### config.mk
export PLATFORM = asap7
export DESIGN_NAME = fifo_stream_flat
export DESIGN_NICKNAME = d
export VERILOG_FILES = /design/src/rtl/fifo_stream_if.sv /design/src/rtl/fifo_stream.sv /design/src/flat_wrapper.sv
export SDC_FILE = /design/constraint.sdc
export NUM_CORES = 1
export LEC_CHECK = 0
export BUFFER_PORTS_ARGS = -buffer_cell BUFx2_ASAP7_75t_R
export CORE_UTILIZATION = 35
export CORNER = TC
export CTS_BUF_LIST = BUFx8_ASAP7_75t_R
export CTS_CLUSTER_SIZE = 24
export DETAILED_ROUTE_END_ITERATION = 6
export SETUP_SLACK_MARGIN = 50.0
export SKIP_LAST_GASP = 1
export SLEW_MARGIN = 25
export SYNTH_ARGS = -nofsm -noshare
export SYNTH_HDL_FRONTEND = slang
export SYNTH_SLANG_ARGS = --single-unit
### constraint.sdc
# times in ps, capacitances in fF
create_clock -name clk -period 280 [get_ports clk]
set_clock_uncertainty 20 [all_clocks]
set_input_delay 56 -clock clk [delete_from_list [all_inputs] [get_ports clk]]
set_output_delay 56 -clock clk [all_outputs]
set_load 3 [all_outputs]
### src/rtl/fifo_stream_if.sv
// Valid/ready stream bundle for both sides of fifo_stream.
// slave is the FIFO's own view; master is the environment driving it.
interface fifo_stream_if #(
    parameter int DATA_WIDTH = 8
);
    logic                  in_vld;
    logic                  in_rdy;
    logic [DATA_WIDTH-1:0] in_data;
    logic                  out_vld;
    logic                  out_rdy;
    logic [DATA_WIDTH-1:0] out_data;

    modport slave (
        input  in_vld, in_data, out_rdy,
        output in_rdy, out_vld, out_data
    );

    modport master (
        output in_vld, in_data, out_rdy,
        input  in_rdy, out_vld, out_data
    );
endinterface

### src/rtl/fifo_stream.sv
// Synchronous valid/ready FIFO with optional registered output stage,
// occupancy count, almost-full/almost-empty flags and synchronous flush.
// in_rdy depends only on registered state, flush and rst, so back-pressure
// never forms a combinational path from out_rdy to in_rdy.
module fifo_stream #(
    parameter int DATA_WIDTH = 8,
    parameter int ADDR_WIDTH = 2,
    parameter int AF_LEVEL   = (1 << ADDR_WIDTH) - 1,
    parameter int AE_LEVEL   = 1,
    parameter int OUT_REG    = 0
) (
    input  logic              clk,
    input  logic              rst,
    input  logic              flush,
    fifo_stream_if.slave      bus,
    output logic [ADDR_WIDTH:0] count,
    output logic              almost_full,
    output logic              almost_empty
);
    localparam int DEPTH = 1 << ADDR_WIDTH;
    localparam int CAP   = DEPTH + ((OUT_REG != 0) ? 1 : 0);
    localparam logic [ADDR_WIDTH:0] ONE = 1;

    // Thresholds beyond the capacity can never be reached (or are always met).
    if (ADDR_WIDTH < 1 || AF_LEVEL > CAP || AE_LEVEL > CAP) begin : g_bad_params
        $error("fifo_stream: illegal parameter combination");
    end

    logic [DATA_WIDTH-1:0] mem [DEPTH];
    logic [ADDR_WIDTH:0]   wr_ptr;
    logic [ADDR_WIDTH:0]   rd_ptr;
    logic                  mem_full;
    logic                  mem_empty;
    logic                  push;
    logic                  pop;
    logic                  mem_wr;
    logic                  mem_rd;

    assign mem_full  = (wr_ptr == {~rd_ptr[ADDR_WIDTH], rd_ptr[ADDR_WIDTH-1:0]});
    assign mem_empty = (wr_ptr == rd_ptr);
    assign bus.in_rdy = !mem_full && !flush && !rst;
    assign push = bus.in_vld && bus.in_rdy;
    assign pop  = bus.out_vld && bus.out_rdy;

    assign almost_full  = int'(count) >= AF_LEVEL;
    assign almost_empty = int'(count) <= AE_LEVEL;

    if (OUT_REG == 0) begin : g_direct
        assign mem_wr       = push;
        assign mem_rd       = pop;
        assign bus.out_vld  = !mem_empty;
        assign bus.out_data = mem[rd_ptr[ADDR_WIDTH-1:0]];
    end else begin : g_staged
        logic                  stage_vld;
        logic [DATA_WIDTH-1:0] stage_data;
        logic                  stage_load;

        // The stage refills whenever it is empty or being drained this cycle;
        // with nothing in memory, an incoming word bypasses straight into it.
        assign stage_load = !stage_vld || pop;
        assign mem_rd     = stage_load && !mem_empty;
        assign mem_wr     = push && !(stage_load && mem_empty);

        // Output stage register: memory head first, else bypassed push.
        always_ff @(posedge clk) begin
            if (rst || flush) begin
                stage_vld <= 1'b0;
            end else if (stage_load) begin
                if (!mem_empty) begin
                    stage_vld  <= 1'b1;
                    stage_data <= mem[rd_ptr[ADDR_WIDTH-1:0]];
                end else if (push) begin
                    stage_vld  <= 1'b1;
                    stage_data <= bus.in_data;
                end else begin
                    stage_vld <= 1'b0;
                end
            end
        end

        assign bus.out_vld  = stage_vld;
        assign bus.out_data = stage_data;
    end

    // Pointer and occupancy update; rst and flush both return to empty.
    always_ff @(posedge clk) begin
        if (rst || flush) begin
            wr_ptr <= '0;
            rd_ptr <= '0;
            count  <= '0;
        end else begin
            if (mem_wr) wr_ptr <= wr_ptr + ONE;
            if (mem_rd) rd_ptr <= rd_ptr + ONE;
            case ({push, pop})
                2'b10:   count <= count + ONE;
                2'b01:   count <= count - ONE;
                default: count <= count;
            endcase
        end
    end

    // Storage write port; contents are deliberately not reset.
    always_ff @(posedge clk) begin
        if (mem_wr) mem[wr_ptr[ADDR_WIDTH-1:0]] <= bus.in_data;
    end
endmodule
### src/flat_wrapper.sv
// flat-port wrapper written by rule: the top's interface ports become plain ports
module fifo_stream_flat 
#(
    parameter int DATA_WIDTH = 8,
    parameter int ADDR_WIDTH = 2,
    parameter int AF_LEVEL   = (1 << ADDR_WIDTH) - 1,
    parameter int AE_LEVEL   = 1,
    parameter int OUT_REG    = 0
)
  (clk, rst, flush, count, almost_full, almost_empty, bus_in_vld, bus_in_data, bus_out_rdy, bus_in_rdy, bus_out_vld, bus_out_data);
  fifo_stream_if #(.DATA_WIDTH(DATA_WIDTH)) bus_i ();
  input  logic clk;
  input  logic rst;
  input  logic flush;
  output logic [ADDR_WIDTH:0] count;
  output logic almost_full;
  output logic almost_empty;
  input wire logic [$bits(bus_i.in_vld)-1:0] bus_in_vld;
  input wire logic [$bits(bus_i.in_data)-1:0] bus_in_data;
  input wire logic [$bits(bus_i.out_rdy)-1:0] bus_out_rdy;
  output wire logic [$bits(bus_i.in_rdy)-1:0] bus_in_rdy;
  output wire logic [$bits(bus_i.out_vld)-1:0] bus_out_vld;
  output wire logic [$bits(bus_i.out_data)-1:0] bus_out_data;
  assign bus_i.in_vld = bus_in_vld;
  assign bus_i.in_data = bus_in_data;
  assign bus_i.out_rdy = bus_out_rdy;
  assign bus_in_rdy = bus_i.in_rdy;
  assign bus_out_vld = bus_i.out_vld;
  assign bus_out_data = bus_i.out_data;
  fifo_stream #(.DATA_WIDTH(DATA_WIDTH), .ADDR_WIDTH(ADDR_WIDTH), .AF_LEVEL(AF_LEVEL), .AE_LEVEL(AE_LEVEL), .OUT_REG(OUT_REG)) u_core (.clk(clk), .rst(rst), .flush(flush), .bus(bus_i), .count(count), .almost_full(almost_full), .almost_empty(almost_empty));
endmodule
Yosys cells after proc, flatten, opt, wreduce, memory -nomap -nowiden:

Memory sizes are Yosys's and may differ from the RTL's. A register that Yosys moved wholly into a read port is not among the register bits.
Index checks and enable logic that the tools add are counted.

* memories kept: 1
* input port bits: 13
* logic and storage cells: 30
* output and inout port bits: 15
* register bits after elaboration: 9
* RAM bits: 32

Memory list
* u_core.mem: depth 4, width 8, rd ports 1, clocked after Yosys merged registers in 1, write ports 1, RTL line fifo_stream.sv:29 `logic [DATA_WIDTH-1:0] mem [DEPTH];`

* add/subtract/negate cells: 4
* bitwise logic cells: 1
* reduce and logical (&&, ||, !) cells: 10
* order comparisons: 2
* equality and inequality tests: 4
* mux-type cells: 5

Operators with widths (number)
* $add A3 B1 Y3 const B: 3
* $eq A3 B3 Y1: 2
* $pmux W3 S2: 1
* $logic_and A1 B1 Y1: 4
* $logic_not A1 Y1: 4
* $mux W2: 2
* $ge A3 B2 Y1 const B: 1
* $le A3 B1 Y1 const B: 1
* $sub A3 B1 Y3 const B: 1
* $eq A2 B1 Y1 const B: 1
* $eq A2 B2 Y1 const B: 1
* $mux W1: 2
* $reduce_bool A2 Y1: 1
* $logic_or A1 B1 Y1: 1
* $not A1 Y1: 1

Depth between registers and ports, before layout:

Gate-level depths: netlist of run 1.

* depth in word-level cells: 8
* mapped depth: 7
* gate-level depth less buffers: 5

Least setup slack after synthesis of run 1:

OpenSTA, ideal clock, no wires.

* path type: register -> register
* start: reg u_core.wr_ptr[0]
* end: mem u_core.mem[3][7]
* setup time: 17.5 ps
* arrival: 255.8 ps
* setup slack: -13.3 ps
* path buffers: 2
* stages on the path, launching flop included: 8
* cells stage by stage: DFFHQNx1 -> XNOR2x1 -> AND3x2 -> OR4x1 -> BUFx6f -> BUFx12f -> NAND2x2 -> OA21x2

* word-level cells in the longest chain between the ends: 7

RTL lines
* from (decl): RTL line fifo_stream.sv:30 `logic [ADDR_WIDTH:0] wr_ptr;`
* from (signal assigned): RTL line fifo_stream.sv:92 `if (mem_wr) wr_ptr <= wr_ptr + ONE;`
* $eq A3 B3 Y1: RTL line fifo_stream.sv:39 `assign mem_full = (wr_ptr == {~rd_ptr[ADDR_WIDTH], rd_ptr[ADDR_WIDTH-1:0]});`
* $logic_not A1 Y1: RTL line fifo_stream.sv:41 `assign bus.in_rdy = !mem_full && !flush && !rst;`
* $logic_and A1 B1 Y1 (2 in a row): RTL line fifo_stream.sv:41
* $logic_and A1 B1 Y1: RTL line fifo_stream.sv:42 `assign push = bus.in_vld && bus.in_rdy;`
* $mux W1: RTL line fifo_stream.sv:104 `if (mem_wr) mem[wr_ptr[ADDR_WIDTH-1:0]] <= bus.in_data;`
* $mux W1 (not written as such): RTL line fifo_stream.sv:104
* to (decl): RTL line fifo_stream.sv:29

Several ways; a longest one is shown, not always the timed one.

==> impl_metrics.json, run 1 <==
{
  "finalCriticalPeriod_ps": 313,
  "avgSynthCellArea_um2": 0.132,
  "max_clock_freq_ghz": 3.19,
  "wl_m2_um": 265,
  "filler_cell_count": 446,
  "synthDistinctLibCells": 26,
  "worst_slack_ps": -33.2,
  "yosys.area.top_type": "DFFHQNx1",
  "dieArea_um2": 133,
  "cp-start-kind": "flip-flop",
  "io_pins": 28,
  "cp.arrival_ps": 237,
  "route.detailed.drc": 0,
  "grt_usage_pct": 5.54,
  "total_count_of_hold_check_failures_in_the_final_report": 0,
  "m3RoutedLength_um": 288,
  "layout-drive-gt1-share_pct": 54.8,
  "vdd.ir_drop.worst_mv": 2.62,
  "postLayoutCoreUtil_pct": 46.8,
  "first_pass_grt_wire_length_um": 949,
  "synth_top_cell_area_share_pct": 39.4,
  "cts-hold-fix-buffers": 0,
  "vias": 2183,
  "placementRows": 34,
  "portBuffers": 27,
  "cts.reportedPaths.clkPinSlew_ps": 16,
  "postRouteWirelength_um": 605,
  "cts_tree": "done",
  "drt_pass1_iterations": 3,
  "yosys_register_bits": 43,
  "syn2layout_area_growth_pct": 27.7,
  "dominantRegCellSynth": "DFFHQNx1",
  "async_set_reset_flop_share_out_of_synthesis_pct": 0,
  "grt_setup_unrepaired": "yes",
  "m4_length_um": 40,
  "via_density_per_instance": 5.88,
  "yosys_warnings": 1,
  "cts_inserted_buffers": 5,
  "holdWs_ps": 15.7,
  "ys_top_cells_by_count": "NAND2x1, DFFHQNx1, OA21x2, INVx1, AO21x1",
  "cts-htree-levels": 2,
  "grt_total_ovfl": 0,
  "holdCritPathClass": "in -> reg",
  "cts_root_buffer": "BUFx8",
  "die_width_um": 11.5,
  "worst_ep_required_time_ps": 204,
  "via_count_of_the_first_global_routing_pass": 2036,
  "postRouteAntennaNets": 0,
  "power_density_nw_per_um2": 10600,
  "fp.dieH_um": 11.5,
  "ys_top_cells_by_area": "DFFHQNx1, NAND2x1, OA21x2, AO21x1, INVx1",
  "kind_of_capture_point_of_the_worst_setup_path": "output pin",
  "core_area_um2": 86.8,
  "finalSetupViolCount": 46,
  "power_leakage_uw": 0.0447,
  "critPathKind": "reg -> out",
  "grt_start_max_net_pins": 25,
  "hpwlAfterDp_um": 360,
  "clk-insertion-delay-late_ps": 48,
  "failed_checks": "negative setup slack",
  "sequential_to_total_area_share_from_yosys_stat_pct": 39.4,
  "gpl.final_weighted_congestion": 0.515,
  "synth.most_common_cell": "NAND2x1",
  "finalMaxSlewViolations": 0,
  "finish.net_count": 316,
  "clock_sink_count": 43,
  "antennaDiodeCount": 0,
  "slew_at_the_pin_with_the_worst_max_slew_slack_ps": 42.7,
  "status": "finished with violations",
  "postSynthNetCount": 253,
  "detail_route.wl_per_cell_um": 1.63,
  "clock_tree.buffer_depth": 2,
  "critical_path_peak_fanout": 24,
  "first_iter_violations": 49,
  "relSlewSlack_pct": 86.7,
  "max-cap-violations": 0,
  "synth_cells": 240,
  "initial_core_utilization_pct": 36.6,
  "synth.cell_area_um2": 31.8,
  "finalCritPeriodShare_pct": 112
}
-- placed cells by master, fill, tap and decap left out --
| master | Yosys | final |
|---|---|---|
| DFFHQNx1 | 43 | 43 |
| BUFx3 | 0 | 34 |
| OA21x2 | 32 | 32 |
| NAND2x1 | 46 | 29 |
| BUFx2 | 5 | 24 |
| INVx1 | 25 | 22 |
| NAND2x2 | 1 | 18 |
| AO21x1 | 19 | 11 |
| BUFx6f | 4 | 10 |
| NOR2x1 | 9 | 9 |
| OA211x2 | 9 | 9 |
| AO21x2 | 0 | 8 |
| AND2x2 | 9 | 8 |
| BUFx8 | 0 | 6 |
| OR4x1 | 5 | 5 |
| INVx2 | 0 | 4 |
| XNOR2x2 | 4 | 4 |
| AND3x1 | 4 | 4 |
| XOR2x2 | 4 | 4 |
| OAI21x1 | 4 | 4 |
| OR3x1 | 3 | 3 |
| XNOR2x1 | 2 | 2 |
| OR5x1 | 2 | 2 |
| AND3x4 | 0 | 1 |
| AO31x2 | 1 | 1 |
| XOR2x1 | 1 | 1 |
| AOI22x1 | 1 | 1 |
| OA31x2 | 1 | 1 |
| AND2x4 | 0 | 1 |
| AND4x1 | 1 | 1 |
| BUFx10 | 0 | 1 |
-- cell families after synthesis --
logic type	count (synthesis)	share of synthesized area, %
DFF	43	39.4
AOI/OAI and AO/OA	67	22.2
and+or+nand+nor	81	23.0
xor gates and xnor gates	11	5.69
buffers and inverters	38	9.72
-- area by class of cell --
cell class | count | area (um2) | area share (%)
multi-input cells | 159 | 17.4 | 42.9
flip-flops and latches | 43 | 12.5 | 30.9
repair buffers | 69 | 6.39 | 15.7
well taps | 68 | 1.98 | 4.89
inverters | 25 | 1.14 | 2.80
clock buffers | 6 | 1.05 | 2.59
clock inverters | 1 | 0.0583 | 0.144
-- worst paths after layout --
check / from / to / slack, ps / depth (start not counted)
worst max-delay path: flip-flop / bus_out_data[2] / -33 / 5
worst min-delay path: flush / u_core.count[0] / 16 / 3
worst max register to register: u_core.rd_ptr[0] / u_core.mem[1][0] / -22 / 8
worst min register to register: u_core.mem[3][6] / u_core.mem[3][6] / 46 / 2
-- registers in the layout, summed over array words and instances, names as in the netlist, named ones only --
register       cells
u_core.count       3
u_core.rd_ptr      3
u_core.mem        32
u_core.wr_ptr      3
-- metrics by stage --
| step | cell area (um2) | setup WS (ps) | power [uW] | std cells | TNS, ps |
|---|---|---|---|---|---|
| 2_1_floorplan | 32.1 | -12.7 | 274 | 240 | -80.6 |
| 3_3_place_gp | 35.8 | 3.62 | 291 | 339 | 0 |
| 3_5_place_dp | 35.8 | 2.00 | 291 | 339 | 0 |
| 4_1_cts | 38.6 | -34.7 | 423 | 363 | -722 |
| 5_1_grt | 40.6 | -41.3 | 442 | 371 | -1201 |
| 6_report | 40.6 | -33.2 | 430 | 371 | -923 |
-- repair_timing --
item / in CTS / in global routing
pin swaps: 17 / 18
endpoints found under the hold margin: 0 / 0
setup buffers: 15 / 7
gates cloned: 2 / 1
resized for setup: 7 / 25
setup endpoints to repair: 58 / 57
-- routing by layer --
| layer | vias up | GRT usage, % | part of all wire, % |
|---|---|---|---|
| M6 | 0 | 0 | 0 |
| M7 | - | 0 | 0 |
| M3 | 91 | 10.7 | 48 |
| M2 | 1172 | 13.0 | 44 |
| M1 | 907 | - | - |
| M5 | 0 | 1.55 | 1.8 |
| M4 | 13 | 1.76 | 6.6 |
-- power by group --
group          leakage (uW)  switching, uW  total (uW)  internal (uW)
sequential          0.00944           13.2         215            202
combinational        0.0338           31.8        81.1           49.2
clock               0.00148           60.0         134           73.8
total                0.0447            105         430            325
-- critical path: stages, from the launching register on --
cell      delay [ps]
DFFHQNx1          58
BUFx10            35
NAND2x1           10
OA211x2           36
AO21x2            25
BUFx2             23
(Power assumes the default switching activity.)
==> inputs of run 2 (changes only) <==
ABC_AREA = 1   (was not set)
HOLD_SLACK_MARGIN = 10.0   (was not set)
==> run 2 against run 1 <==
Sequential share of layout area shrank 4.2 points. Clock power decreased by 4%. Utilization up 2.2 points. Area after synthesis grew 8.4%. Critical path depth did not move. Critical endpoint unchanged. Die area rose by 6.9%. First-iteration DRC count shrank 35%. Sequential power hardly changed. Hold slack gained 0.79 ps. Synthesized cell count is 11% higher. Register-to-register slack better by 11 ps. The run still ends with negative setup slack unresolved.
==> impl_metrics.json, run 2 <==
{
  "relSlewSlack_pct": 82.6,
  "via_density_per_instance": 5.56,
  "critical_path_buf_inv_count": 2,
  "cts_inserted_buffers": 5,
  "placementRows": 36,
  "avgSynthCellArea_um2": 0.129,
  "initial_core_utilization_pct": 35.9,
  "dieArea_um2": 142,
  "status": "finished with violations",
  "layout.cells.most_common_list": "NAND2x2, BUFx3, AO21x1",
  "share_of_the_synthesized_area_in_compound_gates_ao_oa_aoi_oai_pct": 17.0,
  "placed_cell_area_um2": 40.9,
  "grt_setup_unrepaired": "yes",
  "critical_path.top_delay_family": "flip-flops",
  "postRouteAntennaNets": 0,
  "first_pass_grt_wire_length_mm": 1.06,
  "die_width_um": 11.9,
  "sequential_to_total_area_share_from_yosys_stat_pct": 36.4,
  "worst_ep_required_time_ps": 204,
  "clk-insertion-delay-late_ps": 48,
  "route.detailed.drc": 0,
  "critical_path.cell_chain": "BUFx6f -> AO21x1 -> AO21x1 -> NAND2x1 -> BUFx3",
  "dominantRegCellSynth": "DFFHQNx1",
  "synthDistinctLibCells": 23,
  "gpl.final_weighted_congestion": 0.524,
  "postRouteWirelength_um": 673,
  "slew_at_the_pin_with_the_worst_max_slew_slack_ps": 55.8,
  "detail_route.wl_per_cell_um": 1.59,
  "total_count_of_hold_check_failures_in_the_final_report": 0,
  "clock_tree.buffer_depth": 2,
  "power_density_nw_per_um2": 9200,
  "grt_total_ovfl": 0,
  "io_pins": 28,
  "post_synth_fa_ha_maj_area_fraction_pct": 0,
  "grt_usage_pct": 5.98,
  "hpwlAfterDp_um": 441,
  "critPathKind": "reg -> out",
  "max-cap-violations": 0,
  "kind_of_capture_point_of_the_worst_setup_path": "output pin",
  "cts-hold-fix-buffers": 0,
  "cp_slowest_stage_delay_ps": 73,
  "postSynthNetCount": 280,
  "yosys.area.top_type": "DFFHQNx1",
  "vias": 2345,
  "cp.arrival_ps": 234,
  "first_iter_violations": 32,
  "cts_tree": "done",
  "antennaDiodeCount": 0,
  "finalSetupViolCount": 49,
  "grt_start_max_net_pins": 17,
  "mostFrequentLayoutCell": "NAND2x2",
  "yosys_warnings": 1,
  "synth_cells": 267,
  "largest_register_ffs": 32,
  "holdCritPathClass": "in -> reg",
  "crit_top_cell": "AO21x1",
  "worst_slack_ps": -30.4,
  "synth.most_common_cell": "NAND2x1",
  "finalMaxSlewViolations": 0,
  "power_leakage_uw": 0.0524,
  "cts.reportedPaths.clkPinSlew_ps": 17,
  "finalCriticalPeriod_ps": 310,
  "finalCritPeriodShare_pct": 111,
  "ys_top_cells_by_area": "DFFHQNx1, NAND2x2, NAND2x1, AO21x1, NOR2x1",
  "cts-htree-levels": 2,
  "timing.critical_path.slowest_stage_cell": "DFFHQNx2",
  "vdd.ir_drop.worst_mv": 4.04,
  "via_count_of_the_first_global_routing_pass": 2320,
  "synth.cell_area_um2": 34.4,
  "yosys_register_bits": 43,
  "layout-drive-gt1-share_pct": 51.4,
  "synth-simple-area-share_pct": 35.1,
  "fp.dieH_um": 11.9,
  "synth_top_cell_area_share_pct": 36.4,
  "largest_family_of_logic_cells_by_synthesized_area": "simple AND/OR/NAND/NOR gates",
  "final_cells": 422,
  "cp-start-kind": "flip-flop",
  "failed_checks": "negative setup slack",
  "ys_top_cells_by_count": "NAND2x1, DFFHQNx1, AO21x1, NAND2x2, INVx1",
  "post_layout_instance_area_um2": 47.0,
  "finish.net_count": 362,
  "syn2layout_area_growth_pct": 36.6,
  "clock_sink_count": 43,
  "async_set_reset_flop_share_out_of_synthesis_pct": 0,
  "place_inst": 386,
  "portBuffers": 27,
  "cts_root_buffer": "BUFx8",
  "max_clock_freq_ghz": 3.22,
  "drt_pass1_iterations": 2,
  "critical_path_peak_fanout": 7,
  "core_area_um2": 96.1,
  "synth_xor_area_share_pct": 3.90
}
## run 2: kinds of logic (layout without fill, tap and decap cells)
kind of cell    count (synthesis)  in the layout
simple gates                  113            113
compound gates                 61             61
flops                          43             43
buf+inv                        42            125
xor+xnor                        8              8
## run 2: power breakdown
part,internal [uW],switching [uW],leakage (uW)
clock network,64.3,63.9,0.00137
logic,44.8,47.8,0.0415
registers,204,8.46,0.00959
total,313,120,0.0524
## run 2: routing by layer
layer  vias up  part of all wire [%]  global-route usage (%)  wire (um)
M7           -                     0                       0          0
M6           0                     0                       0          0
M5           0                   1.5                    1.23         10
M4          11                   7.9                    2.11         53
M3          84                    49                    12.6        332
M2        1263                    41                    12.9        276
M1         987                     -                       -          -
## run 2: stage by stage
| stage | util [%] | worst slack, ps | total power [uW] | setup TNS (ps) | hold slack (ps) |
|---|---|---|---|---|---|
| CTS | 47.7 | -30.5 | 431 | -464 | 16.4 |
| finish | 49.0 | -30.4 | 433 | -485 | 16.5 |
| global route | 49.0 | -39.3 | 445 | -880 | 16.2 |
| global placement | 42.6 | -2.91 | 298 | -3.61 | 31.3 |
| detailed placement | 42.6 | -6.29 | 299 | -40.9 | 31.7 |
| floorplan | - | -8.85 | 276 | -183 | 29.9 |
## run 2: worst reg2reg max path, delay by kind of cell (launching register included)
kind / cells / stage delay (ps)
AOI/OAI and AO/OA: 2 / 43
xor gates and xnor gates: 1 / 21
buffers and inverters: 3 / 74
DFF: 1 / 60
and+or+nand+nor: 3 / 63
## run 2: worst paths after layout
path                          from               end  slack [ps]  cells past startpoint
setup / recovery         flip-flop   bus_out_data[2]         -30                      5
hold / removal      bus_in_data[5]  u_core.mem[0][5]          17                      3
setup reg to reg  u_core.wr_ptr[1]  u_core.rd_ptr[2]         -11                      9
hold reg to reg   u_core.mem[1][3]  u_core.mem[1][3]          31                      1
## run 2: layout make-up
type	instances	area [um2]
repair inverters	3	0.219
multi-input cells	182	21.2
clock buffers	5	0.875
repair buffers	84	8.31
flip-flops and latches	43	12.6
clock inverters	3	0.190
inverters	30	1.57
well taps	72	2.10
fillers	478	49.0
## run 2: repair_timing
action                                  4_1_cts  5_1_grt
endpoints found under the setup margin       58       58
resized for setup                            50       21
pin swaps                                    55       17
setup buffers                                16        7
cloned                                        3        2
==> inputs of run 3 (changes only) <==
BUFFER_PORTS_ARGS = not set   (was -buffer_cell BUFx2_ASAP7_75t_R)
DONT_BUFFER_PORTS = 1   (was not set)
HOLD_SLACK_MARGIN = 12.0   (was 10.0)
==> run 3 against run 2 <==
The flow still finishes with violations (negative setup slack). Die area did not move. Worst setup slack improved by 14 ps. Clock-buffer cell count is the same. Sequential share of layout area up 2.3 points. Hold slack got worse by 0.79 ps. Clock power barely moved. First-iteration DRC count fell by 3.1%. Routed wire length is 5.1% lower. Critical path type unchanged. Critical endpoint is now bus_out_data[4]. Largest power group unchanged.
==> impl_metrics.json, run 3 (synthesized netlist as in run 2, its figures left out) <==
{
  "m4_length_um": 42,
  "worstReg2RegStart": "u_core.wr_ptr[1]",
  "first_iter_violations": 31,
  "failed_checks": "negative setup slack",
  "detailedPlace.worstSlack_ps": -4.40,
  "fp.dieH_um": 11.9,
  "clock_sink_count": 43,
  "filler_cell_count": 487,
  "vias": 2216,
  "finalSetupViolCount": 19,
  "power_density_nw_per_um2": 9650,
  "portBuffers": 0,
  "initial_core_utilization_pct": 35.9,
  "wl_m2_um": 275,
  "kind_of_capture_point_of_the_worst_setup_path": "output pin",
  "placementRows": 36,
  "postRouteAntennaNets": 0,
  "die_width_um": 11.9,
  "timing.reg2reg.worst_path_depth": 9,
  "hold_path_end": "u_core.count[2]",
  "m3RoutedLength_um": 310,
  "holdWs_ps": 15.7,
  "max_clock_freq_ghz": 3.38,
  "core_area_um2": 96.1,
  "route.detailed.drc": 0,
  "cts_inserted_buffers": 5,
  "cts_tree": "done",
  "via_count_of_the_first_global_routing_pass": 2247,
  "clock_tree.buffer_depth": 2,
  "grt_total_ovfl": 0,
  "power_leakage_uw": 0.0453,
  "hpwlAfterDp_um": 447,
  "gpl.final_weighted_congestion": 0.506,
  "antennaDiodeCount": 0,
  "vdd.ir_drop.worst_mv": 3.01,
  "critical_path_peak_fanout": 14,
  "register_area_um2": 12.6,
  "crit-reg2reg-capture": "u_core.mem[1][1]",
  "drt_pass1_iterations": 3,
  "finalCritPeriodShare_pct": 106,
  "cts.reportedPaths.clkPinSlew_ps": 16,
  "area_used_by_multi_input_combinational_logic_um2": 20.7,
  "layout-drive-gt1-share_pct": 43.7,
  "layout.cells.most_common_list": "NAND2x2, DFFHQNx1, AO21x1",
  "finalMaxSlewViolations": 0,
  "cts_root_buffer": "BUFx8",
  "holdCritPathClass": "in -> reg",
  "grt_start_max_net_pins": 16,
  "max-cap-violations": 0,
  "cp-start-kind": "flip-flop",
  "holdCritStartpoint": "flush",
  "dieArea_um2": 142,
  "total_count_of_hold_check_failures_in_the_final_report": 0,
  "finalCriticalPeriod_ps": 296,
  "grt_setup_unrepaired": "yes",
  "worst_ep_required_time_ps": 204,
  "critPathKind": "reg -> out",
  "slew_at_the_pin_with_the_worst_max_slew_slack_ps": 57.8,
  "place_inst": 359,
  "first_pass_grt_wire_length_mm": 1.06,
  "clk-insertion-delay-late_ps": 48,
  "postRouteWirelength_um": 639,
  "hold_depth": 3,
  "detail_route.wl_per_cell_um": 1.65,
  "syn2layout_area_growth_pct": 25.7,
  "grt_usage_pct": 6.00,
  "cts-htree-levels": 2,
  "status": "finished with violations",
  "finish.net_count": 328,
  "relSlewSlack_pct": 81.9,
  "cp.arrival_ps": 220,
  "worst_slack_ps": -15.9,
  "timing.reg2reg.setup_slack_ps": -2,
  "final_cells": 388,
  "largest_register_ffs": 32,
  "placed_cell_area_um2": 38.8,
  "mostFrequentLayoutCell": "NAND2x2",
  "post_layout_instance_area_um2": 43.3,
  "io_pins": 28,
  "via_density_per_instance": 5.71
}
run 3: cell count changes in the layout (fill, tap and decap cells not counted), sizes merged:
cell | previous run | this run
BUF | 89 | 56
INV | 36 | 35
run 3: per-layer routing:
metal,GRT usage [%],part of all wire [%],up-vias
M1,-,-,919
M2,13.8,43,1210
M3,11.8,49,73
M4,2.05,6.6,14
M5,1.65,1.7,0
M6,0,0,0
M7,0,0,-
run 3: cell type report:
cell class / count / area share, %
multi-input cells: 182 / 47.9
flip-flops and latches: 43 / 29.0
repair buffers: 51 / 11.9
well taps: 72 / 4.85
inverters: 30 / 3.54
clock buffers: 5 / 2.02
clock inverters: 3 / 0.438
repair inverters: 2 / 0.370
run 3: metrics by stage:
step,setup TNS [ps],total power [uW],utilization [%]
final,-129,418,45.1
after global routing,-486,430,45.1
after global placement,-15.5,284,40.4
after detailed placement,-20.8,285,40.4
after CTS,-165,419,44.5
after floorplan,-183,276,-
run 3: how the worst max path moves through the flow:
stage                          start          endpoint  slack, ps  cells after the start
finish                     flip-flop   bus_out_data[4]        -16                      4
global route               flip-flop   bus_out_data[4]        -24                      4
CTS                        flip-flop   bus_out_data[4]        -17                      4
detailed placement  u_core.rd_ptr[1]  u_core.rd_ptr[2]         -4                      8
global placement    u_core.wr_ptr[1]  u_core.rd_ptr[2]         -6                      8
floorplan           u_core.rd_ptr[0]  u_core.mem[1][6]         -9                      9
run 3: timing repair:
action,CTS,global route
gates cloned,3,0
hold buffers,8,0
pin swaps,38,17
setup buffers,7,3
gates resized for setup,33,6
setup endpoints to repair,54,55
endpoints found under the hold margin,32,0
run 3: critical path, cell delays in order, from the launching register on:
cell      delay [ps]
DFFHQNx1          67
INVx4             24
AO21x1            27
AO21x1            26
NAND2x1           27
run 3: power breakdown:
part	total [uW]	switching (uW)	internal [uW]	leakage, uW
Sequential	212	8.64	204	0.00953
Combinational	76.9	44.0	32.9	0.0344
Clock	129	64.3	64.3	0.00137
Total	418	117	301	0.0453
